--- src/rtl/serial_adder_ctrl.sv ---
// Bit-serial add controller: one full adder stepped LSB-first over WIDTH-bit operands.
// Optional subtract mode is enabled by defining SERIAL_ADDER_SUB_EN (adds a 'sub' input).
module serial_adder_ctrl #(
   parameter int WIDTH = 4,
   parameter int CNT_W = $clog2(WIDTH) + 1
) (
   input  logic             clk,
   input  logic             rst_n,
   input  logic             start,
   input  logic [WIDTH-1:0] A,
   input  logic [WIDTH-1:0] B,
   input  logic             Cin,
`ifdef SERIAL_ADDER_SUB_EN
   input  logic             sub,
`endif
   output logic             busy,
   output logic             done,
   output logic [WIDTH-1:0] S,
   output logic             Cout,
   output logic             Ovf
);

   typedef enum logic [1:0] {
      IDLE = 2'd0,
      RUN  = 2'd1,
      DONE = 2'd2
   } state_t;

   localparam logic [CNT_W-1:0] LAST_BIT = CNT_W'(WIDTH - 1);

   state_t           state_q, state_d;
   logic [WIDTH-1:0] a_sh_q, a_sh_d;
   logic [WIDTH-1:0] b_sh_q, b_sh_d;
   logic [WIDTH-1:0] s_sh_q, s_sh_d;
   logic             carry_q, carry_d;
   logic [CNT_W-1:0] cnt_q, cnt_d;
   logic [WIDTH-1:0] s_q, s_d;
   logic             cout_q, cout_d;
   logic             ovf_q, ovf_d;

   logic             bit_sum;
   logic             carry_nxt;
   logic [WIDTH-1:0] b_load;
   logic             carry_load;

   assign bit_sum   = a_sh_q[0] ^ b_sh_q[0] ^ carry_q;
   assign carry_nxt = (a_sh_q[0] & b_sh_q[0]) | (carry_q & (a_sh_q[0] ^ b_sh_q[0]));

   // Subtraction is A + ~B + 1, so only the loaded B and initial carry differ.
`ifdef SERIAL_ADDER_SUB_EN
   assign b_load     = sub ? ~B : B;
   assign carry_load = sub ? 1'b1 : Cin;
`else
   assign b_load     = B;
   assign carry_load = Cin;
`endif

   always_ff @(posedge clk or negedge rst_n) begin
      if (!rst_n) begin
         state_q <= IDLE;
         a_sh_q  <= '0;
         b_sh_q  <= '0;
         s_sh_q  <= '0;
         carry_q <= 1'b0;
         cnt_q   <= '0;
         s_q     <= '0;
         cout_q  <= 1'b0;
         ovf_q   <= 1'b0;
      end else begin
         state_q <= state_d;
         a_sh_q  <= a_sh_d;
         b_sh_q  <= b_sh_d;
         s_sh_q  <= s_sh_d;
         carry_q <= carry_d;
         cnt_q   <= cnt_d;
         s_q     <= s_d;
         cout_q  <= cout_d;
         ovf_q   <= ovf_d;
      end
   end

   always_comb begin
      state_d = state_q;
      a_sh_d  = a_sh_q;
      b_sh_d  = b_sh_q;
      s_sh_d  = s_sh_q;
      carry_d = carry_q;
      cnt_d   = cnt_q;
      s_d     = s_q;
      cout_d  = cout_q;
      ovf_d   = ovf_q;

      case (state_q)
         IDLE: begin
            if (start) begin
               a_sh_d  = A;
               b_sh_d  = b_load;
               carry_d = carry_load;
               cnt_d   = '0;
               state_d = RUN;
            end
         end
         RUN: begin
            carry_d = carry_nxt;
            s_sh_d  = {bit_sum, s_sh_q[WIDTH-1:1]};
            a_sh_d  = a_sh_q >> 1;
            b_sh_d  = b_sh_q >> 1;
            cnt_d   = cnt_q + CNT_W'(1);
            // On the MSB step carry_q is the carry into the MSB.
            if (cnt_q == LAST_BIT) begin
               s_d     = {bit_sum, s_sh_q[WIDTH-1:1]};
               cout_d  = carry_nxt;
               ovf_d   = carry_q ^ carry_nxt;
               state_d = DONE;
            end
         end
         DONE: begin
            state_d = IDLE;
         end
         default: begin
            state_d = IDLE;
         end
      endcase
   end

   assign busy = (state_q != IDLE);
   assign done = (state_q == DONE);
   assign S    = s_q;
   assign Cout = cout_q;
   assign Ovf  = ovf_q;

endmodule

--- config.mk ---
export PLATFORM = asap7
export DESIGN_NAME = serial_adder_ctrl
export DESIGN_NICKNAME = d
export VERILOG_FILES = /design/src/rtl/serial_adder_ctrl.sv
export SDC_FILE = /design/constraint.sdc
export NUM_CORES = 1
export LEC_CHECK = 0
export ABC_CLOCK_PERIOD_IN_PS = 210
export BUFFER_PORTS_ARGS = -buffer_cell BUFx2_ASAP7_75t_R
export CAP_MARGIN = 5
export CORE_ASPECT_RATIO = 1.1
export CORE_UTILIZATION = 40
export CORNER = BC
export DETAILED_ROUTE_END_ITERATION = 12
export RECOVER_POWER = 50
export SKIP_LAST_GASP = 1
export SYNTH_ARGS = -nofsm -noshare
export SYNTH_HDL_FRONTEND = slang
export SYNTH_SLANG_ARGS = --single-unit
--- constraint.sdc ---
# times in ps, capacitances in fF
create_clock -name clk -period 210 [get_ports clk]
set_input_delay 21 -clock clk [delete_from_list [all_inputs] [get_ports clk]]
set_output_delay 21 -clock clk [all_outputs]
set_load 10 [all_outputs]
=== Word-level counts from Yosys, hierarchy flattened ===
Index checks and enable logic that the tools add are counted.

* Add/sub/neg operators: 1
* Equal/unequal tests: 5
* Mux-type cells: 11
* Bitwise operators: 6
* Reductions and logical operators: 6

{| class="wikitable"
|+ Operators by type and width
! kind !! number
|-
| 4-bit case mux with 2 select lines || 2
|-
| 4-bit two-way mux || 2
|-
| 3-bit case mux with 2 select lines || 1
|-
| 2-bit AND reduction || 3
|-
| 2-bit two-way mux || 2
|-
| 2-bit inequality test (second input constant) || 2
|-
| 2-bit case mux with 2 select lines || 1
|-
| 2-bit nonzero test || 2
|-
| 3-bit by 1-bit adder with 3-bit output (second input constant) || 1
|-
| 3-bit by 2-bit == test with 1-bit output (second input constant) || 1
|-
| 3-bit two-way mux || 1
|-
| 1-bit XOR || 3
|-
| 1-bit AND || 2
|-
| 2-bit by 1-bit == test with 1-bit output (second input constant) || 1
|-
| 2-bit == test (second input constant) || 1
|-
| 2-bit logical NOT || 1
|-
| 1-bit case mux with 2 select lines || 1
|-
| 1-bit two-way mux || 1
|-
| 1-bit bitwise OR || 1
|}

* Flip-flop bits (word level): 24

=== Logic depth before layout (Yosys ltp) ===
Gate-level depths: netlist (run 1).

* Depth in word-level cells: 4
* Gate-level depth with buffers: 5
* Depth with buffers taken out: 5

=== Worst setup path after synthesis (run 1) ===
Ideal clock, no wire load.

* Path kind: register to output
* Start point: register state_q[0]
* End point: output busy
* Data arrival time: 131.8 ps
* Data required time: 189.0 ps
* Path slack: 57.2 ps
* Cell stages (with the launch flop): 4
* Path buffers: 1
* Cells stage by stage: DFFASRHQNx1 BUFx3 AND2x2 INVx1

* Cells in the longest elaborated chain, start to end: 1

{| class="wikitable"
|+ RTL lines
! element !! RTL line !! text
|-
| from (decl) || 31 || <nowiki>state_t state_q, state_d;</nowiki>
|-
| from (signal assigned) || 70 || <nowiki>state_q <= state_d;</nowiki>
|-
| 2-bit nonzero test || 126 || <nowiki>assign busy = (state_q != IDLE);</nowiki>
|-
| to (decl) || 16 || <nowiki>output logic busy,</nowiki>
|}

No other way between the ends.

=== Worst setup path in the final report (run 1) ===
* Start point: register state_q[1]
* End point: output done

* Cells in the longest elaborated chain, start to end: 1

{| class="wikitable"
|+ RTL lines
! element !! RTL line !! text
|-
| 2-bit == test || 127 || <nowiki>assign done = (state_q == DONE);</nowiki>
|-
| to (decl) || 17 || <nowiki>output logic done,</nowiki>
|}

No other way between the ends.

==> flow_summary.json, run 1 <==
{
  "htree_levels": 1,
  "ys_seq_area_share_pct": 51.2,
  "first_pass_iters": 2,
  "worst_r2r_endpoint": "S[1]",
  "grt_start_max_net_pins": 24,
  "grt_pass1_wl_um": 452,
  "route.detailed.drc": 0,
  "synthTopCellsByArea": "DFFASRHQNx1 51%, OA21x2 8.4%, AND3x1 7.2%",
  "dp_hpwl_um": 192,
  "wl_m4_um": 14,
  "cap_violations": 0,
  "ff2ff_setup_slack_ps": 25,
  "clock_latency_ps": 35,
  "cts_setup_buffers": 0,
  "place_congestion": 0.493,
  "start_kind": "flip-flop",
  "die_area_um2": 72.7,
  "cts_resized": 0,
  "m3_length_um": 140,
  "crit_end": "done",
  "rr_startpoint": "state_q[0]",
  "tightest_slew_ps": 84.1,
  "slew_violations": 0,
  "die_h_um": 8.84,
  "worst_path_largest_cell_delay_ps": 62,
  "ys_async_sr_fraction_pct": 100,
  "synth-seq-cells": 23,
  "crit_cells": 3,
  "required_ps": 189,
  "fmax_mhz": 5160,
  "cts_inserted_buffers": 3,
  "clk_path_buf_depth": 2,
  "worst_r2r_path_depth": 3,
  "fin_crit_ps": 194,
  "layout_commonest_cell": "BUFx2",
  "grt_pass1_vias": 1069,
  "routed_wl_um": 270,
  "netlist.area_leader.share_pct": 51.2,
  "power_leakage_nw": 9.01,
  "grt_overflow_total": 0,
  "ys.flop_type": "DFFASRHQNx1",
  "yosysWarnings": 1,
  "rsz0062_at_grt": "false",
  "initial_core_util_pct": 41.0,
  "status": "finished, final reports clean",
  "nNetsFinal": 175,
  "die_x_um": 8.22,
  "hold_viol": 0,
  "crit_top_cell": "BUFx2",
  "cts_hold_buf": 3,
  "antenna_cells": 0,
  "path_delay_family": "flip-flops",
  "io_pins": 20,
  "vias_per_cell": 5.33,
  "first_iter_violations": 4,
  "wl_per_cell_um": 1.28,
  "m2_length_um": 99,
  "slew_headroom_pct": 73.7,
  "worstSetupStartpoint": "state_q[1]",
  "power_uw": 856,
  "critPathKind": "flip-flop to output port",
  "synthCells": 118,
  "synth_area_um2": 17.0,
  "path_cells": "BUFx2, NOR2x1, BUFx2",
  "portBuffers": 19,
  "clk_pin_slew_ps": 27,
  "endpoint_kind": "output port",
  "ant_nets": 0,
  "fin_crit_sh_pct": 92.3,
  "cp_slowest_cell": "DFFASRHQNx1",
  "core_area_um2": 41.6,
  "vias": 1124,
  "cts_root_buf": "BUFx2",
  "setup_tns_ps": 0,
  "final-setup-viol-count": 0,
  "row_count": 25,
  "power_density_mw_per_mm2": 41400,
  "synth_top_cell_by_area": "DFFASRHQNx1",
  "area_growth_pct": 21.3,
  "crit_arrival_ps": 173,
  "critPathBufInv": 2,
  "whs_ps": 3.92,
  "drive_above_1_share_pct": 28.0,
  "ys_types": 22,
  "syn-mean-instance-area_um2": 0.144,
  "clock-sinks": 23,
  "worst-path-max-fanout": 12,
  "layout_common_cells": "27 x BUFx2, 23 x DFFASRHQNx1, 23 x TIEHIx1",
  "highest_layer": "M5",
  "ir_drop_mv": 5.09,
  "cts_tree": "done",
  "clock_skew_ps": 2.65,
  "grt_use_total_pct": 4.94,
  "worstHoldPathType": "input pin to async pin"
}
[layer usage]
metal / track usage (%) / vias to the layer above
M5: 2.64 / 0
M1: - / 438
M7: 0 / -
M3: 9.94 / 44
M4: 1.49 / 20
M6: 0 / 0
M2: 10.1 / 622
[cell type report]
| cell class | instances | area [um2] |
|---|---|---|
| Fill cell | 221 | 20.9 |
| Sequential cell | 23 | 8.72 |
| Multi-Input combinational cell | 67 | 6.55 |
| Timing Repair Buffer | 24 | 1.76 |
| Tap cell | 50 | 1.46 |
| Tie cell | 23 | 1.01 |
| Inverter | 20 | 0.875 |
| Clock buffer | 4 | 0.292 |
[flip-flops by register name, summed over array words and instances (netlist names)]
register,count
cnt_q,3
a_sh_q,4
b_sh_q,4
S,4
Ovf,1
Cout,1
carry_q,1
state_q,2
s_sh_q,3
[synth_stat cells, types with 2 or more instances]
master,n
INVx1,19
BUFx2,2
AND3x1,14
AOI21x1,3
DFFASRHQNx1,23
BUFx3,2
AO21x1,10
BUFx4f,2
NAND2x1,7
AO32x1,2
NOR2x1,10
OA21x2,14
[worst min-delay path by stage]
| stage | from | end | slack (ps) | cells after the start |
|---|---|---|---|---|
| global placement | rst_n | S[3] | 34 | 1 |
| floorplan | rst_n | Cout | 4 | 0 |
| CTS | rst_n | S[2] | 4 | 2 |
| finish | rst_n | S[2] | 4 | 2 |
| detailed placement | rst_n | S[2] | 35 | 1 |
| global route | rst_n | S[2] | 4 | 2 |
[cell families after synthesis]
logic type	Yosys count	synth area share (%)
flip-flops	23	51.2
XOR/XNOR	1	0.942
AO/OA/AOI/OAI	31	18.4
other	1	0.257
buffers and inverters	27	10.0
AND/OR/NAND/NOR	34	18.0
adder cells (fa/ha/maj)	1	1.20
[power breakdown]
part | internal (mW) | total (mW) | switching, mW
combinational | 0.193 | 0.469 | 0.276
clock | 0.0256 | 0.0737 | 0.0482
sequential | 0.259 | 0.313 | 0.0540
[stage by stage]
step / utilization, % / instances / area [um2] / setup slack (ps)
floorplan: - / 140 / 18.0 / 57.2
global placement: 48.6 / 204 / 20.2 / 56.4
detailed placement: 48.6 / 204 / 20.2 / 52.3
CTS: 49.8 / 211 / 20.7 / 20.4
global route: 49.7 / 211 / 20.7 / 7.97
finish: 49.7 / 211 / 20.7 / 16.2
No activity file was read; power rests on OpenSTA's default activity.
==> run 2, diff against run 1 <==
--- a/config.mk
+++ b/config.mk
@@ -12,6 +12,7 @@
 export CORE_UTILIZATION = 40
 export CORNER = BC
 export DETAILED_ROUTE_END_ITERATION = 12
+export HOLD_SLACK_MARGIN = 8.0
 export RECOVER_POWER = 50
 export SKIP_LAST_GASP = 1
 export SYNTH_ARGS = -nofsm -noshare
==> flow_summary.json, run 2 (same netlist as run 1, synthesis figures left out) <==
{
  "status": "finished, final reports clean",
  "hold_viol": 0,
  "layout_commonest_cell": "BUFx2",
  "area_growth_pct": 22.2,
  "nNetsFinal": 177,
  "cp_slowest_cell": "DFFASRHQNx1",
  "initial_core_util_pct": 41.0,
  "power_leakage_nw": 9.10,
  "power.internal_uw": 478,
  "grt_pass1_wl_um": 453,
  "hp-start": "A[3]",
  "crit_top_cell": "BUFx2",
  "power_uw": 857,
  "cts_inserted_buffers": 3,
  "clk_pin_slew_ps": 27,
  "start_kind": "flip-flop",
  "final-setup-viol-count": 0,
  "place_congestion": 0.493,
  "rsz0062_at_grt": "false",
  "p_switching_uw": 379,
  "wl_m4_um": 13,
  "route.detailed.drc": 0,
  "fin_crit_ps": 195,
  "cts_resized": 0,
  "slew_violations": 0,
  "worst-path-max-fanout": 12,
  "drive_above_1_share_pct": 28.8,
  "power_density_mw_per_mm2": 41200,
  "swShare_pct": 44.2,
  "clk_path_buf_depth": 2,
  "first_iter_violations": 8,
  "crit_end": "done",
  "seq_area_um2": 8.72,
  "m2_length_um": 98,
  "ff2ff_setup_slack_ps": 25,
  "first_pass_iters": 3,
  "rr_startpoint": "state_q[0]",
  "portBuffers": 19,
  "worst_r2r_path_depth": 3,
  "fin_crit_sh_pct": 92.6,
  "worst_path_largest_cell_delay_ps": 62,
  "power_frac_comb_pct": 54.9,
  "m3_length_um": 147,
  "dp_hpwl_um": 192,
  "fillCellCount": 222,
  "grt_start_max_net_pins": 24,
  "vias": 1108,
  "tightest_slew_ps": 84.0,
  "htree_levels": 1,
  "crit_arrival_ps": 174,
  "core_area_um2": 41.6,
  "required_ps": 189,
  "pwr-share-seq_pct": 36.5,
  "layout_common_cells": "29 x BUFx2, 23 x DFFASRHQNx1, 23 x TIEHIx1",
  "io_pins": 20,
  "slew_headroom_pct": 73.8,
  "path_cells": "BUFx2, NOR2x1, BUFx2",
  "multi_input_area_um2": 6.55,
  "cts_hold_buf": 4,
  "grt_overflow_total": 0,
  "die_area_um2": 72.7,
  "ir_drop_mv": 5.07,
  "wl_per_cell_um": 1.29,
  "cap_violations": 0,
  "setup_tns_ps": 0,
  "worst_r2r_endpoint": "S[1]",
  "cts_root_buf": "BUFx2",
  "grt_pass1_vias": 1072,
  "fmax_mhz": 5140,
  "vias_per_cell": 5.20,
  "clock-sinks": 23,
  "clkPwrFrac_pct": 8.6,
  "antenna_cells": 0,
  "clock_skew_ps": 3.10,
  "endpoint_kind": "output port",
  "critPathKind": "flip-flop to output port",
  "die_h_um": 8.84,
  "worstHoldPathType": "input pin to flip-flop",
  "die_x_um": 8.22,
  "grt_use_total_pct": 4.95,
  "routed_wl_um": 275,
  "worstSetupStartpoint": "state_q[1]",
  "cts_tree": "done",
  "layout_setup_ws_ps": 15.5,
  "place_ws_ps": 52.3,
  "final_util_pct": 50.1,
  "row_count": 25,
  "ant_nets": 0,
  "cts_setup_buffers": 0,
  "clock_latency_ps": 35
}
[run 2: routing by layer]
metal	track usage, %	share of wire [%]
M7	0	0
M3	9.94	53
M4	1.49	4.7
M5	2.64	5.5
M2	10.2	36
M6	0	0
[run 2: cell type report]
| cell class | instances | share of cell area [%] |
|---|---|---|
| clock buffers | 4 | 1.40 |
| inverters | 20 | 4.20 |
| repair buffers | 26 | 9.18 |
| tie cells | 23 | 4.84 |
| flip-flops and latches | 23 | 41.9 |
| multi-input cells | 67 | 31.5 |
| well taps | 50 | 7.01 |
[run 2: critical path, delay by kind of cell (launching register included)]
family | cells | cell delay [ps]
simple gates | 1 | 13
flops | 1 | 62
buf+inv | 2 | 61
[run 2: stage by stage]
stage | area [um2] | hold slack [ps] | std cells
floorplan | 18.0 | 4.10 | 140
detailed placement | 20.2 | 34.7 | 204
CTS | 20.8 | 8.67 | 212
global placement | 20.2 | 34.0 | 204
global route | 20.8 | 8.34 | 213
finish | 20.8 | 9.53 | 213
[run 2: power groups by stage]
stage               Clock [mW]  Combinational (mW)  Sequential [mW]
global placement             0               0.468            0.318
detailed placement           0               0.471            0.319
global route            0.0801               0.491            0.317
floorplan                    0               0.434            0.314
finish                  0.0737               0.470            0.313
CTS                     0.0769               0.474            0.314
[run 2: how the worst min path moves through the flow]
stage           endpoint  slack, ps  cells past startpoint
2_1_floorplan       Cout          4                      0
3_3_place_gp        S[3]         34                      1
3_5_place_dp        S[2]         35                      1
4_1_cts        b_sh_q[3]          9                      3
5_1_grt        b_sh_q[3]          8                      2
6_report       a_sh_q[3]         10                      3
==> run 3, diff against run 2 <==
--- a/config.mk
+++ b/config.mk
@@ -5,14 +5,15 @@
 export SDC_FILE = /design/constraint.sdc
 export NUM_CORES = 1
 export LEC_CHECK = 0
-export ABC_CLOCK_PERIOD_IN_PS = 210
+export ABC_CLOCK_PERIOD_IN_PS = 160
 export BUFFER_PORTS_ARGS = -buffer_cell BUFx2_ASAP7_75t_R
 export CAP_MARGIN = 5
 export CORE_ASPECT_RATIO = 1.1
-export CORE_UTILIZATION = 40
+export CORE_UTILIZATION = 45
 export CORNER = BC
 export DETAILED_ROUTE_END_ITERATION = 12
 export HOLD_SLACK_MARGIN = 8.0
+export PLACE_DENSITY = 0.69
 export RECOVER_POWER = 50
 export SKIP_LAST_GASP = 1
 export SYNTH_ARGS = -nofsm -noshare
==> constraint.sdc (replaced) <==
# times in ps, capacitances in fF
create_clock -name clk -period 160 [get_ports clk]
set_input_delay 16 -clock clk [delete_from_list [all_inputs] [get_ports clk]]
set_output_delay 16 -clock clk [all_outputs]
set_load 10 [all_outputs]
==> flow_summary.json, run 3 (same netlist as run 1, synthesis figures left out) <==
{
  "start_kind": "flip-flop",
  "stdcell_area_um2": 22.5,
  "fin_crit_sh_pct": 99.9,
  "final_util_pct": 62.0,
  "io_pins": 20,
  "fmax_mhz": 6260,
  "seq_area_um2": 8.72,
  "cap_violations": 0,
  "routed_wl_um": 292,
  "fillCellCount": 195,
  "critPathKind": "flip-flop to output port",
  "core_area_um2": 36.2,
  "grt_pass1_vias": 1091,
  "required_ps": 144,
  "rsz0062_at_grt": "true",
  "grt_pass1_wl_um": 481,
  "hold_viol": 0,
  "cts_root_buf": "BUFx2",
  "clock_latency_ps": 36,
  "cts_tree": "done",
  "setup_tns_ps": 0,
  "nNetsFinal": 191,
  "ant_nets": 0,
  "clk_path_buf_depth": 2,
  "grt_overflow_total": 0,
  "tightest_slew_ps": 74.3,
  "die_area_um2": 66.5,
  "ir_drop_mv": 27.2,
  "slew_violations": 0,
  "grt_use_total_pct": 5.84,
  "clk_pin_slew_ps": 29,
  "route.detailed.drc": 0,
  "place_congestion": 0.482,
  "fin_crit_ps": 160,
  "drive_above_1_share_pct": 36.7,
  "die_h_um": 8.45,
  "swShare_pct": 41.7,
  "endpoint_kind": "output port",
  "place_ws_ps": 6.24,
  "final-setup-viol-count": 0,
  "power.internal_uw": 745,
  "vias_per_cell": 5.35,
  "place_area_um2": 20.5,
  "clkPwrFrac_pct": 10.5,
  "portBuffers": 19,
  "dp_hpwl_um": 208,
  "antenna_cells": 0,
  "slew_headroom_pct": 76.8,
  "power_frac_comb_pct": 57.5,
  "first_pass_iters": 2,
  "layout.cells.non_filler": 223,
  "grt_start_max_net_pins": 24,
  "area_growth_pct": 31.9,
  "initial_core_util_pct": 47.0,
  "wl_per_cell_um": 1.31,
  "row_count": 23,
  "multi_input_area_um2": 6.62,
  "power_leakage_nw": 11.3,
  "clock-sinks": 23,
  "vias": 1193,
  "first_iter_violations": 9,
  "power_density_mw_per_mm2": 56800,
  "layout_setup_ws_ps": 0.195,
  "worstHoldPathType": "input pin to async pin",
  "layout_commonest_cell": "BUFx2",
  "layout_common_cells": "27 x BUFx2, 23 x DFFASRHQNx1, 23 x TIEHIx1",
  "worst-path-max-fanout": 3,
  "cts_inserted_buffers": 3,
  "pwr-share-seq_pct": 32.0,
  "status": "finished, final reports clean",
  "die_x_um": 7.87,
  "crit_arrival_ps": 144,
  "p_switching_uw": 532,
  "htree_levels": 1,
  "place_inst": 205,
  "clock_skew_ps": 3.32
}
==> run 3: changes by cell type in the layout (fill, tap and decap cells not counted), moves of 2 or more <==
cell and delta:
BUFx6f +4, BUFx2 -2, BUFx3 +10, INVx2 +3, INVx1 -3
==> run 3: critical path, stage by stage, from the launching register on <==
cell and delay, ps:
DFFASRHQNx1 52, BUFx3 19, AND2x4 14, INVx2 5, BUFx6f 15
==> run 3: what timing repair did <==
item	CTS	global route
setup endpoints to repair	2	6
hold buffers	7	0
setup buffers	6	1
resized for setup	11	3
hold endpoints to repair	25	0
pin swaps	0	3
==> run 3: power groups by stage <==
stage / Sequential, mW / Combinational [mW] / Clock [mW]
final: 0.409 / 0.734 / 0.134
after floorplan: 0.413 / 0.570 / 0
after global routing: 0.414 / 0.762 / 0.142
after CTS: 0.407 / 0.712 / 0.136
after global placement: 0.411 / 0.645 / 0
after detailed placement: 0.413 / 0.652 / 0
==> run 3: area by class of cell <==
class                   count  share of cell area, %
flip-flops and latches     23                   38.8
well taps                  46                   5.97
repair buffers             40                   15.2
inverters                  20                   4.09
tie cells                  23                   4.48
multi-input cells          67                   29.5
clock buffers               4                   2.01
==> run 3: final timing paths <==
kind,start,endpoint,slack [ps],cells past startpoint
max in group asynchronous,rst_n,carry_q,134,3
max reg2reg,state_q[0],Cout,4,4
min in group clk,B[2],b_sh_q[2],13,4
min reg2reg,s_sh_q[1],s_sh_q[1],42,1
min,rst_n,S[2],9,3
max,state_q[1],busy,0.2,4
==> run 3: per-stage QoR <==
stage | hold WS (ps) | power (mW)
floorplan | -0.903 | 0.983
global placement | 28.5 | 1.06
detailed placement | 28.5 | 1.07
CTS | 9.71 | 1.25
global route | 8.42 | 1.32
finish | 9.35 | 1.28
==> run 3: per-layer routing <==
layer | share of wire (%) | track usage, % | vias to the layer above | wire, um
M2 | 34 | 12.0 | 647 | 99
M5 | 4.8 | 2.33 | 0 | 14
M3 | 53 | 12.1 | 61 | 155
M6 | 0 | 0 | 0 | 0
M7 | 0 | 0 | - | 0
M1 | - | - | 470 | -
M4 | 7.5 | 2.07 | 15 | 22
